--- src/rtl/mat_pkg.sv ---
// Shared definitions for the matrix streaming blocks: the FILL/DRAIN state
// type and the helper that sizes the row/column index counters.
package mat_pkg;

    typedef enum logic {
        FILL  = 1'b0,
        DRAIN = 1'b1
    } state_t;

    // Index counters for a dimension of size n hold 0..n-1 and are never narrower than one bit
    function automatic int cnt_width(input int n);
        return (n < 2) ? 1 : $clog2(n);
    endfunction

endpackage

--- src/rtl/mat_idx_counter.sv ---
// Two-level (outer, inner) index counter. The inner index advances on every
// enable and wraps to zero; the outer index advances on each inner wrap.
// 'last' flags the final position so the owner can change state there.
module mat_idx_counter
    import mat_pkg::*;
#(
    parameter int OUTER_N = 1,
    parameter int INNER_N = 1,
    localparam int OW = cnt_width(OUTER_N),
    localparam int IW = cnt_width(INNER_N)
) (
    input  logic          clk,
    input  logic          rst_n,
    input  logic          en,
    output logic [OW-1:0] outer,
    output logic [IW-1:0] inner,
    output logic          last
);

    localparam logic [OW-1:0] OUTER_MAX = OW'(OUTER_N - 1);
    localparam logic [IW-1:0] INNER_MAX = IW'(INNER_N - 1);

    // Step the inner index, rolling into the outer index; the final position wraps both to zero
    always_ff @(posedge clk or negedge rst_n) begin
        if (!rst_n) begin
            outer <= '0;
            inner <= '0;
        end else if (en) begin
            if (inner == INNER_MAX) begin
                inner <= '0;
                outer <= (outer == OUTER_MAX) ? '0 : outer + 1'b1;
            end else begin
                inner <= inner + 1'b1;
            end
        end
    end

    assign last = (inner == INNER_MAX) && (outer == OUTER_MAX);

endmodule

--- src/rtl/mat_stream_transpose.sv ---
// Streaming matrix transpose. A whole matrix is collected in row-major order
// into a flop buffer (FILL), then replayed in column-major order (DRAIN).
// The two phases never overlap, so one buffer is enough.
module mat_stream_transpose
    import mat_pkg::*;
#(
    parameter int NUM_ROWS   = 1,
    parameter int NUM_COLS   = 1,
    parameter int DATA_WIDTH = 16,
    parameter int FIXED_PNT  = 8
) (
    input  logic                         clk,
    input  logic                         rst_n,
    input  logic                         in_valid,
    output logic                         in_ready,
    input  logic signed [DATA_WIDTH-1:0] in_data,
    output logic                         out_valid,
    input  logic                         out_ready,
    output logic signed [DATA_WIDTH-1:0] out_data,
    output logic                         out_last,
    output logic                         busy
);

    localparam int RW = cnt_width(NUM_ROWS);
    localparam int CW = cnt_width(NUM_COLS);

    if (NUM_ROWS < 1 || NUM_COLS < 1 || DATA_WIDTH < 1 ||
        FIXED_PNT < 0 || FIXED_PNT >= DATA_WIDTH) begin : g_bad_params
        $error("mat_stream_transpose: invalid parameter combination");
    end

    state_t state;
    logic   in_ready_q;
    logic   out_valid_q;
    logic   busy_q;

    logic [RW-1:0] wr_r;
    logic [CW-1:0] wr_c;
    logic          wr_last;
    logic [RW-1:0] rd_i;
    logic [CW-1:0] rd_j;
    logic          rd_last;
    logic          wr_en;
    logic          rd_en;

    logic signed [DATA_WIDTH-1:0] buffer [NUM_ROWS][NUM_COLS];

    // The ready/valid flags are registered decodes of the state, so a transfer is simply handshake-high
    assign wr_en = in_valid && in_ready_q;
    assign rd_en = out_valid_q && out_ready;

    // Write position: columns step fastest, rows advance on the column wrap
    mat_idx_counter #(
        .OUTER_N (NUM_ROWS),
        .INNER_N (NUM_COLS)
    ) u_wr_idx (
        .clk   (clk),
        .rst_n (rst_n),
        .en    (wr_en),
        .outer (wr_r),
        .inner (wr_c),
        .last  (wr_last)
    );

    // Read position: rows step fastest, columns advance on the row wrap
    mat_idx_counter #(
        .OUTER_N (NUM_COLS),
        .INNER_N (NUM_ROWS)
    ) u_rd_idx (
        .clk   (clk),
        .rst_n (rst_n),
        .en    (rd_en),
        .outer (rd_j),
        .inner (rd_i),
        .last  (rd_last)
    );

    // Capture each accepted element; stale contents are harmless because a full FILL precedes every DRAIN
    always_ff @(posedge clk) begin
        if (wr_en) begin
            buffer[wr_r][wr_c] <= in_data;
        end
    end

    // Phase control: a full matrix flips FILL to DRAIN, the last output flips back
    always_ff @(posedge clk or negedge rst_n) begin
        if (!rst_n) begin
            state       <= FILL;
            in_ready_q  <= 1'b1;
            out_valid_q <= 1'b0;
            busy_q      <= 1'b0;
        end else begin
            case (state)
                FILL: begin
                    if (wr_en && wr_last) begin
                        state       <= DRAIN;
                        in_ready_q  <= 1'b0;
                        out_valid_q <= 1'b1;
                        busy_q      <= 1'b1;
                    end
                end
                DRAIN: begin
                    if (rd_en && rd_last) begin
                        state       <= FILL;
                        in_ready_q  <= 1'b1;
                        out_valid_q <= 1'b0;
                        busy_q      <= 1'b0;
                    end
                end
                default: begin
                    state       <= FILL;
                    in_ready_q  <= 1'b1;
                    out_valid_q <= 1'b0;
                    busy_q      <= 1'b0;
                end
            endcase
        end
    end

    assign in_ready  = in_ready_q;
    assign out_valid = out_valid_q;
    assign busy      = busy_q;
    assign out_data  = out_valid_q ? buffer[rd_i][rd_j] : '0;
    assign out_last  = out_valid_q && rd_last;

endmodule

--- config.mk ---
export PLATFORM = asap7
export DESIGN_NAME = mat_stream_transpose
export DESIGN_NICKNAME = d
export VERILOG_FILES = /design/src/rtl/mat_pkg.sv /design/src/rtl/mat_idx_counter.sv /design/src/rtl/mat_stream_transpose.sv
export SDC_FILE = /design/constraint.sdc
export NUM_CORES = 1
export LEC_CHECK = 0
export BUFFER_PORTS_ARGS = -buffer_cell BUFx2_ASAP7_75t_R
export CAP_MARGIN = 0
export CORE_MARGIN = 0.5
export CORE_UTILIZATION = 50
export CORNER = WC
export DETAILED_ROUTE_END_ITERATION = 16
export PLACE_DENSITY_LB_ADDON = 0.05
export SKIP_LAST_GASP = 1
export SLEW_MARGIN = 10
export SYNTH_ARGS = -nofsm -noshare
export SYNTH_HDL_FRONTEND = slang
export SYNTH_SLANG_ARGS = --single-unit
--- constraint.sdc ---
# times in ps, capacitances in fF
create_clock -name clk -period 490 [get_ports clk]
set_input_delay 73.5 -clock clk [delete_from_list [all_inputs] [get_ports clk]]
set_output_delay 73.5 -clock clk [all_outputs]
set_load 2 [all_outputs]
# Word level (Yosys, flattened, before mapping)
# Memory sizes are Yosys's and may differ from the RTL's.
# Index checks and enable logic that the tools add are counted.
[word_totals]
ram_bits = 16
inputBits = 20
ff_bits = 7
wordCells = 51
mem_count = 1
output_inout_bits = 20
[mem_list]
columns = ["name", "words", "word_bits", "read_ports", "rd_ports_with_merged_regs", "wr", "line", "source"]
rows = [
  ["buffer", 1, 16, 1, 0, 1, "mat_stream_transpose.sv:46", "logic signed [DATA_WIDTH-1:0] buffer [NUM_ROWS][NUM_COLS];"],
]
[classes]
bitwise_logic = 5
n_mux = 18
n_reduce_logical = 11
eq_ne = 2
magnitude_cmp = 3
n_addsub = 4
[op_table]
columns = ["cell", "count"]
rows = [
  ["two-way mux 16 bit", 2],
  ["two-way mux 1 bit", 13],
  ["logical AND 1 bit", 8],
  ["case mux 1 bit (2 select lines)", 3],
  ["AND reduction 2 bit", 3],
  ["inverter 1 bit", 5],
  ["adder 1 bit, second input constant", 4],
  ["< comparator 1 bit, second input constant", 2],
  ["inequality test 2 x 1 -> 1 bit, second input constant", 1],
  ["inequality test 2 bit, second input constant", 1],
  [">= comparator 1 bit, second input constant", 1],
]

# Logic depth before layout (Yosys ltp)
# Gate-level depths: netlist of the first run.
[logic_depth]
ltp_word = 5
ltp_mapped = 4

# By module
# Synthesis of the first run repeated with hierarchy kept, for this count alone.
[hier_totals]
hier_cells = 121
area_unflattened_um2 = 14.842
[by_module_without_submodules]
columns = ["mod", "cells_per_inst", "area_per_inst_um2", "instances", "seq_area_each_um2"]
rows = [
  ["mat_stream_transpose", 111, 14.230, 1, 5.803],
  ["mat_idx_counter", 5, 0.306, 2, 0.000],
]

# Least setup slack after synthesis of the first run
# No wires, ideal clock.
[synth_timing]
kind = "reg2out"
from = "reg busy (netlist name)"
to = "out out_data[0]"
required_ps = 416.5
setup_slack_ps = 212.0
path_stages_with_launch = 4
t_arrival_ps = 204.5
n_path_buf = 2
cell_sequence = "DFFASRHQNx1 -> BUFx3 -> BUFx4f -> NOR2x1"
[synth_rtl]
columns = ["element", "line", "source"]
rows = [
  ["end, declared", "mat_stream_transpose.sv:19", "output logic signed [DATA_WIDTH-1:0] out_data,"],
]

==> PnR_summary.wiki, run 1 <==
{| class="wikitable"
! Metric !! Value
|-
| Sequential area share after synthesis || 0.448
|-
| Worst Path Class, Setup || reg -> out
|-
| Height of the die || 6.09 um
|-
| Number of nets still failing antenna checks after routing || 0
|-
| Fraction of layout cells with a size suffix above 1 || 0.413
|-
| Hold-fix buffer count after cts || 1
|-
| Critical path's top delay family || buffers and inverters
|-
| Placer Congestion || 0.507
|-
| Number of distinct library cells after synthesis || 18
|-
| Total leakage power || 0.208 uW
|-
| Cell with the largest stage delay on the worst path || DFFASRHQNx1
|-
| Yosys warning count || 1
|-
| 1st-iter DRT viols || 39
|-
| Number of clock buffers inserted by TritonCTS || 3
|-
| Area taken by flip-flops and latches || 5.80 um2
|-
| Register bit total from synthesis || 19
|-
| Final sum of negative setup slack || 0 ps
|-
| Detail Placement HPWL || 152 um
|-
| Top fanout value on the critical path || 11
|-
| Number of setup violations in the final report || 0
|-
| Overall track demand over capacity in global routing || 0.0771
|-
| Number of max-slew violations in the final report || 0
|-
| Portion of synthesized cell area occupied by the leading cell type || 0.360
|-
| Final design area excluding fillers || 16.4 um2
|-
| Setup crit start kind || flip-flop
|-
| Setup fix buffers added after clock tree synthesis || 0
|-
| TritonCTS clock tree || done
|-
| Detailed-routing iteration count for the pre-antenna-repair pass || 2
|-
| Root cell of the clock tree || BUFx2
|-
| Clock transition at path regs || 46 ps
|-
| Post-place setup slack || 194 ps
|-
| Clock latency on the worst-skew pair || 65 ps
|-
| Number of cell rows || 18
|-
| Min cycle time layout || 375 ps
|-
| Maximum capacitance violations || 0
|-
| Worst VDD drop || 3.78 mV
|-
| Cell type with the highest occurrence count on the critical path || BUFx2
|-
| Max incr delay on CP || 94 ps
|-
| Endpoint kind of the worst setup timing path || output pin
|-
| Deepest clock path buffer count || 2
|-
| Class of the tightest hold or removal check || in -> async
|-
| Cell area after placement || 16.0 um2
|-
| Post-route fraction of the period consumed by the critical path || 0.766
|-
| Wire length of the first global-routing pass || 360 um
|-
| Setup slack after layout || 115 ps
|-
| Total core area || 24.4 um2
|-
| Power per cell area || 7300 nW/um2
|-
| Synth-to-Final Area Change || 26.5%
|-
| Via Count || 930
|-
| Flop2flop setup slack || 194 ps
|-
| Detailed-route wire length per cell || 1.16 um
|-
| Worst setup skew after layout || 3.68 ps
|-
| Number of resized instances in the post-cts repair step || 0
|-
| Result of the run || completed
|-
| Largest net degree at the start of global routing || 20
|-
| Per-instance average area after synthesis || 0.126 um2
|-
| Bufs and invs on worst path || 2
|-
| Number of fill cells in the layout || 154
|-
| Max Freq || 2660 MHz
|-
| Vias in the first global route || 944
|-
| Wire length after detailed routing || 207 um
|-
| Full die area || 37.1 um2
|-
| Post-DR vias/cell || 5.20
|-
| Final routed DRC violation total || 0
|-
| Worst-case headroom to the max-slew limit || 0.664
|-
| Slew at the pin closest to its max-slew limit || 108 ps
|-
| Final Hold Violating Endpoints || 0
|-
| Number of H-tree branching levels || 1
|-
| Combined area of all synthesized cells || 13.0 um2
|-
| Required arrival time at the worst endpoint || 417 ps
|-
| Initial Util || 0.531
|-
| Synth area leader || DFFHQNx1
|-
| Area of the multi-input gates || 5.16 um2
|-
| # diodes || 0
|-
| NumNets Final || 164
|-
| Overflow after GRT || 0
|-
| Setup repair after global routing missed its margin || false
|-
| Sequence of cells on the critical path || BUFx2, NOR2x1, BUFx2
|-
| Port bufs || 39
|-
| Die X-Extent || 6.09 um
|-
| Total clock sinks || 19
|-
| Leading cell types by total area after synthesis || DFFHQNx1, NOR2x1, AND3x1, DFFASRHQNx1, AO21x1
|-
| Number of instances in the synthesized netlist || 103
|-
| Ports || 40
|-
| Arrival time at the worst endpoint || 302 ps
|}
kinds of logic (layout without fill, tap and decap cells):
logic type             count (synthesis)  count (layout)  share of synthesized area
other                                  1               3                    0.00337
buffers and inverters                 27              65                      0.151
DFF                                   19              19                      0.448
and+or+nand+nor                       33              33                      0.227
AOI/OAI and AO/OA                     23              23                      0.171
per-stage QoR:
stage                     hold WS [ps]  power [uW]  utilization  std cells
after floorplan                   30.7         100            -        105
after global placement            63.4         104        0.657        174
after detailed placement          63.6         104        0.657        174
after CTS                         4.45         120        0.672        179
after global routing              2.33         124        0.672        179
final                             5.60         120        0.672        179
registers in the layout, indices dropped and copies added (netlist names):
name      count
buffer       16
busy          1
in_ready      1
state         1
cell type report:
cell class	count	share of cell area
tie	3	0.00800
timing repair buffer	42	0.187
sequential	19	0.354
tap	36	0.0640
inverter	19	0.0551
clock buffer	4	0.0178
multi-input combinational	56	0.315
report_power, final:
part           total (uW)  switching, uW  internal [uW]  leakage [uW]
Sequential           74.5           10.9           63.6        0.0539
Clock                16.9           10.4           6.47       0.00377
Combinational        28.4           10.6           17.7         0.151
Total                 120           31.8           87.8         0.208
cell usage in the layout (no fill, tap or decap), drive strengths merged:
cell | netlist | layout
INV | 19 | 19
AND3 | 15 | 15
TIEHI | 1 | 3
DFFASRHQN | 3 | 3
AOI21 | 2 | 2
AO21 | 17 | 17
DFFHQN | 16 | 16
OA21 | 4 | 4
BUF | 8 | 46
NOR2 | 17 | 17
NAND2 | 1 | 1
cell usage after synthesis:
library cell and instances:
TIEHIx1 1, INVx4 1, AOI21x1 2, AO21x2 6, NAND2x2 1, AND3x1 15, BUFx4f 1, AO21x1 11
BUFx3 1, INVx3 1, BUFx6f 3, NOR2x1 17, BUFx2 2, OA21x2 4, DFFHQNx1 16, BUFx12f 1
DFFASRHQNx1 3, INVx1 17
final timing paths:
check	start	endpoint	cells after the start
worst max-delay path	busy$_DFFE_PN0P_	out_data[14]	3
min in group clk	in_data[9]	buffer[0][9]$_DFFE_PP_	2
worst max register to register	in_ready$_DFFE_PN1P_	buffer[0][10]$_DFFE_PP_	3
worst min-delay path	rst_n	in_ready$_DFFE_PN1P_	2
max in group asynchronous	rst_n	in_ready$_DFFE_PN1P_	2
worst min register to register	state$_DFF_PN0_	state$_DFF_PN0_	1
metal layers:
layer,track usage,share of wire,vias up,wire length (um)
M7,0,0,-,0
M6,0,0,0,0
M5,0.0402,0.058,0,12
M4,0.0332,0.11,23,22
M3,0.138,0.43,57,90
M2,0.172,0.40,455,82
M1,-,-,395,-
Note: power is estimated with default switching activity, not from simulation.
==> run 2, diff against run 1 <==
--- a/config.mk
+++ b/config.mk
@@ -8,7 +8,7 @@
 export BUFFER_PORTS_ARGS = -buffer_cell BUFx2_ASAP7_75t_R
 export CAP_MARGIN = 0
 export CORE_MARGIN = 0.5
-export CORE_UTILIZATION = 50
+export CORE_UTILIZATION = 48
 export CORNER = WC
 export DETAILED_ROUTE_END_ITERATION = 16
 export PLACE_DENSITY_LB_ADDON = 0.05
==> constraint.sdc (replaced) <==
# times in ps, capacitances in fF
create_clock -name clk -period 380 [get_ports clk]
set_input_delay 57 -clock clk [delete_from_list [all_inputs] [get_ports clk]]
set_output_delay 57 -clock clk [all_outputs]
set_load 2 [all_outputs]
==> PnR_summary.wiki, run 2 (synthesis results as in run 1) <==
{| class="wikitable"
! Metric !! Value
|-
| Maximum capacitance violations || 0 (unchanged)
|-
| Root cell of the clock tree || BUFx2
|-
| Final routed DRC violation total || 0 (unchanged)
|-
| Die X-Extent || 6.20 um (+1.7%)
|-
| Post-place setup slack || 90.7 ps (-103 ps)
|-
| Class of the tightest hold or removal check || in -> async
|-
| Detailed-routing iteration count for the pre-antenna-repair pass || 2 (unchanged)
|-
| Number of fill cells in the layout || 173 (+12%)
|-
| Number of setup violations in the final report || 0 (unchanged)
|-
| Flop2flop setup slack || 80 ps (-114 ps)
|-
| Via Count || 898 (-3.4%)
|-
| Setup fix buffers added after clock tree synthesis || 0 (unchanged)
|-
| Setup slack after layout || 24.5 ps (-90.2 ps)
|-
| Deepest clock path buffer count || 2 (unchanged)
|-
| Area taken by flip-flops and latches || 5.80 um2 (unchanged)
|-
| Wire length of the first global-routing pass || 339 um (-5.8%)
|-
| Number of resized instances in the post-cts repair step || 0 (unchanged)
|-
| RR Startpoint || in_ready$_DFFE_PN1P_
|-
| Number of placed instances, taps included || 176 (+1.1%)
|-
| Power per cell area || 9380 nW/um2 (+28%)
|-
| Most frequent cells in the layout || BUFx2, NOR2x1, INVx1, DFFHQNx1, AND3x1
|-
| Setup crit start kind || flip-flop
|-
| Hold-fix buffer count after cts || 2 (+1)
|-
| Endpoint kind of the worst setup timing path || output pin
|-
| Total clock sinks || 19 (unchanged)
|-
| Post-DR vias/cell || 4.93 (-5.0%)
|-
| Number of clock buffers inserted by TritonCTS || 3 (unchanged)
|-
| Ports || 40 (unchanged)
|-
| Number of max-slew violations in the final report || 0 (unchanged)
|-
| Number of flip-flops under the largest register name || 16 (unchanged)
|-
| Result of the run || completed
|-
| Number of cell rows || 19 (+1)
|-
| Port bufs || 39 (unchanged)
|-
| Full die area || 38.4 um2 (+3.5%)
|-
| Number of nets still failing antenna checks after routing || 0 (unchanged)
|-
| Area of the multi-input gates || 5.16 um2 (unchanged)
|-
| Smallest hold slack || 8.79 ps (+3.19 ps)
|-
| Cells on worst reg2reg path || 3 (unchanged)
|-
| Required arrival time at the worst endpoint || 323 ps (-93 ps)
|-
| TritonCTS clock tree || done
|-
| Setup repair after global routing missed its margin || false
|-
| Count of non-filler cells in the finished layout || 182 (+1.7%)
|-
| Worst VDD drop || 4.05 mV (+7.2%)
|-
| Final sum of negative setup slack || 0 ps (unchanged)
|-
| NumNets Final || 165 (+0.61%)
|-
| Capture point of the worst reg-to-reg path || buffer[0][7]$_DFFE_PP_
|-
| Slew at the pin closest to its max-slew limit || 106 ps (-1.47 ps)
|-
| Min cycle time layout || 355 ps
|-
| Arrival time at the worst endpoint || 298 ps (-3 ps)
|-
| Final Hold Violating Endpoints || 0 (unchanged)
|-
| Largest net degree at the start of global routing || 20 (unchanged)
|-
| Detailed-route wire length per cell || 1.09 um (-5.9%)
|-
| Initial Util || 0.493 (-0.0385)
|-
| Placer Congestion || 0.493 (-2.8%)
|-
| Fraction of layout cells with a size suffix above 1 || 0.417 (+0.00408)
|-
| Commonest non-fill, non-tap cell in the layout || BUFx2
|-
| Wire length after detailed routing || 198 um (-4.3%)
|-
| Post-route fraction of the period consumed by the critical path || 0.935
|-
| Overall track demand over capacity in global routing || 0.0733 (-0.00378)
|-
| Worst setup skew after layout || 5.97 ps (+2.29 ps)
|-
| Top fanout value on the critical path || 9 (-2)
|-
| # diodes || 0 (unchanged)
|-
| Total core area || 26.3 um2 (+7.8%)
|-
| 1st-iter DRT viols || 11 (-72%)
|-
| Total leakage power || 0.209 uW (+0.45%)
|-
| Worst-case headroom to the max-slew limit || 0.668 (+0.00460)
|-
| Height of the die || 6.20 um (+1.7%)
|-
| Number of H-tree branching levels || 1 (unchanged)
|-
| Vias in the first global route || 930 (-1.5%)
|-
| Worst Path Class, Setup || reg -> out
|-
| Clock latency on the worst-skew pair || 67 ps (+2 ps)
|-
| Synth-to-Final Area Change || 27.6%
|-
| Overflow after GRT || 0 (unchanged)
|-
| Detail Placement HPWL || 149 um (-1.7%)
|-
| Clock transition at path regs || 52 ps (+6 ps)
|-
| Register name with the most flops || buffer
|-
| Max Freq || 2810 MHz
|}
==> run 2: critical path, stage by stage (launching register included) <==
cell         delay (ps)
DFFASRHQNx1          95
BUFx2                63
NOR2x1               32
BUFx2                39
==> run 2: through the flow <==
stage,total power (uW),utilization,cell area [um2]
6_report,155,0.628,16.5
2_1_floorplan,129,-,13.0
4_1_cts,156,0.628,16.5
3_5_place_dp,134,0.612,16.1
5_1_grt,161,0.628,16.5
3_3_place_gp,134,0.612,16.1
==> run 2: power by group <==
part           internal [uW]  switching (uW)
Combinational           22.9            13.4
Clock                   8.35            14.2
Sequential              82.0            13.9
==> run 2: worst max-delay path by stage <==
stage / cells past startpoint / end / start / slack, ps
floorplan: 4 / in_ready$_DFFE_PN1P_ / in_ready$_DFFE_PN1P_ / 115
global placement: 3 / buffer[0][9]$_DFFE_PP_ / in_ready$_DFFE_PN1P_ / 92
detailed placement: 3 / buffer[0][9]$_DFFE_PP_ / in_ready$_DFFE_PN1P_ / 91
CTS: 3 / out_data[7] / busy$_DFFE_PN0P_ / 23
global route: 3 / out_data[7] / busy$_DFFE_PN0P_ / 9
finish: 3 / out_data[7] / busy$_DFFE_PN0P_ / 25
==> run 2: final cells by class <==
type	instances	area share
clock buffer	4	0.0176
inverter	19	0.0547
sequential	19	0.351
timing repair buffer	43	0.190
tie	3	0.00794
multi-input combinational	56	0.312
tap	38	0.0670
==> run 2: layer usage <==
layer / up-vias / routed length [um] / GRT usage
M1: 397 / - / -
M2: 432 / 80 / 0.156
M3: 48 / 87 / 0.140
M4: 21 / 19 / 0.0270
M5: 0 / 11 / 0.0410
M6: 0 / 0 / 0
M7: - / 0 / 0
==> run 3, diff against run 2 <==
--- a/config.mk
+++ b/config.mk
@@ -11,7 +11,7 @@
 export CORE_UTILIZATION = 48
 export CORNER = WC
 export DETAILED_ROUTE_END_ITERATION = 16
-export PLACE_DENSITY_LB_ADDON = 0.05
+export PLACE_DENSITY = 0.81
 export SKIP_LAST_GASP = 1
 export SLEW_MARGIN = 10
 export SYNTH_ARGS = -nofsm -noshare
==> PnR_summary.wiki, run 3 (synthesis results as in run 1) <==
{| class="wikitable"
! Metric !! Value
|-
| TritonCTS clock tree || done
|-
| Fraction of layout cells with a size suffix above 1 || 0.417 (unchanged)
|-
| Wire length after detailed routing || 210 um (+6.1%)
|-
| Final design area excluding fillers || 16.5 um2 (about the same)
|-
| Flop2flop setup slack || 80 ps (about the same)
|-
| Cell area after placement || 16.1 um2 (unchanged)
|-
| Overflow after GRT || 0 (unchanged)
|-
| # diodes || 0 (unchanged)
|-
| 1st-iter DRT viols || 24 (+13)
|-
| NumNets Final || 165 (unchanged)
|-
| Endpoint kind of the worst setup timing path || output pin
|-
| Height of the die || 6.20 um (unchanged)
|-
| Via Count || 924 (+2.9%)
|-
| Worst setup skew after layout || 5.88 ps (-0.0859 ps)
|-
| Total leakage power || 0.210 uW (+0.37%)
|-
| Final sum of negative setup slack || 0 ps (unchanged)
|-
| Full die area || 38.4 um2 (unchanged)
|-
| Class of the tightest hold or removal check || in -> async
|-
| Root cell of the clock tree || BUFx2
|-
| Synth-to-Final Area Change || 27.7% (about the same)
|-
| Origin of the worst setup path || busy$_DFFE_PN0P_
|-
| Port bufs || 39 (unchanged)
|-
| Number of nets still failing antenna checks after routing || 0 (unchanged)
|-
| Number of clock buffers inserted by TritonCTS || 3 (unchanged)
|-
| Setup crit start kind || flip-flop
|-
| Most frequent cells in the layout || BUFx2, NOR2x1, INVx1, DFFHQNx1, AND3x1
|-
| Largest net degree at the start of global routing || 20 (unchanged)
|-
| Post-route fraction of the period consumed by the critical path || 0.911 (-0.0245)
|-
| Maximum capacitance violations || 0 (unchanged)
|-
| Total core area || 26.3 um2 (unchanged)
|-
| Clock transition at path regs || 50 ps (-2 ps)
|-
| Top fanout value on the critical path || 12 (+3)
|-
| Worst-case headroom to the max-slew limit || 0.670 (+0.00184)
|-
| RR Startpoint || in_ready$_DFFE_PN1P_
|-
| Number of flip-flops under the largest register name || 16 (unchanged)
|-
| Deepest clock path buffer count || 2 (unchanged)
|-
| Arrival time at the worst endpoint || 289 ps (-9 ps)
|-
| Min cycle time layout || 346 ps (-9.32 ps)
|-
| Overall track demand over capacity in global routing || 0.0806 (+0.00728)
|-
| Wire length of the first global-routing pass || 375 um (+11%)
|-
| Result of the run || completed
|-
| Final Hold Violating Endpoints || 0 (unchanged)
|-
| Vias in the first global route || 991 (+6.6%)
|-
| Worst VDD drop || 4.55 mV (+12%)
|-
| Capture point of the worst reg-to-reg path || buffer[0][5]$_DFFE_PP_
|-
| Die X-Extent || 6.20 um (unchanged)
|-
| Required arrival time at the worst endpoint || 323 ps (about the same)
|-
| Final routed DRC violation total || 0 (unchanged)
|-
| Smallest hold slack || 9.74 ps (+0.955 ps)
|-
| Clock latency on the worst-skew pair || 67 ps (about the same)
|-
| Number of cell rows || 19 (unchanged)
|-
| Worst Path Class, Setup || reg -> out
|-
| Setup fix buffers added after clock tree synthesis || 0 (unchanged)
|-
| Max Freq || 2890 MHz (+2.7%)
|-
| Detail Placement HPWL || 158 um (+5.9%)
|-
| Detailed-routing iteration count for the pre-antenna-repair pass || 2 (unchanged)
|-
| Total clock sinks || 19 (unchanged)
|-
| Number of fill cells in the layout || 160 (-7.5%)
|-
| Placer Congestion || 0.512 (+3.8%)
|-
| Post-DR vias/cell || 5.08 (+2.9%)
|-
| Number of H-tree branching levels || 1 (unchanged)
|-
| Slew at the pin closest to its max-slew limit || 106 ps (-0.589 ps)
|-
| Number of setup violations in the final report || 0 (unchanged)
|-
| Cells on worst reg2reg path || 3 (unchanged)
|-
| Ports || 40 (unchanged)
|-
| Initial Util || 0.493 (unchanged)
|-
| Power per cell area || 9380 nW/um2 (about the same)
|-
| Register name with the most flops || buffer
|-
| Setup repair after global routing missed its margin || false
|-
| Commonest non-fill, non-tap cell in the layout || BUFx2
|-
| Number of max-slew violations in the final report || 0 (unchanged)
|-
| Detailed-route wire length per cell || 1.15 um (+6.1%)
|}
## run 3: changes by cell type in the layout (fill, tap and decap cells not counted)
cell,before,now
BUFx3,0,1
BUFx2,47,46
## run 3: timing repair
action                     4_1_cts  5_1_grt
hold buffers                     2        0
setup endpoints to repair        0        6
hold endpoints to repair         3        0
resized for setup                0        1
## run 3: routing by layer
| layer | wire length (um) | track usage |
|---|---|---|
| M4 | 21 | 0.0375 |
| M3 | 96 | 0.152 |
| M6 | 0 | 0 |
| M2 | 85 | 0.177 |
| M7 | 0 | 0 |
| M5 | 6 | 0.0326 |
## run 3: how the worst max path moves through the flow
stage | endpoint | cells after the start
final | out_data[6] | 3
after floorplan | in_ready$_DFFE_PN1P_ | 4
after CTS | out_data[6] | 3
after global routing | out_data[6] | 3
after detailed placement | buffer[0][7]$_DFFE_PP_ | 3
after global placement | buffer[0][9]$_DFFE_PP_ | 3
## run 3: through the flow
stage / std cells / util / setup slack (ps) / power (uW)
3_5_place_dp: 176 / 0.612 / 89.5 / 135
6_report: 182 / 0.629 / 33.9 / 155
5_1_grt: 182 / 0.629 / 18.1 / 161
2_1_floorplan: 105 / - / 115 / 129
3_3_place_gp: 176 / 0.612 / 94.8 / 134
4_1_cts: 182 / 0.628 / 11.1 / 156
## run 3: power by group
group	switching, uW	total, uW	internal (uW)
clock	13.8	22.2	8.35
sequential	14.1	96.2	82.0
combinational	13.8	36.9	22.9
## run 3: worst max-delay path, stage by stage, from the launching register on
cell	delay, ps
DFFASRHQNx1	96
BUFx3	56
NOR2x1	29
BUFx2	37
## run 3: layout make-up
class                      count  area [um2]  area share
inverter                      19       0.904      0.0546
tie                            3       0.131     0.00793
sequential                    19        5.80       0.351
clock buffer                   4       0.292      0.0176
multi-input combinational     56        5.16       0.312
tap                           38        1.11      0.0670
timing repair buffer          43        3.15       0.190
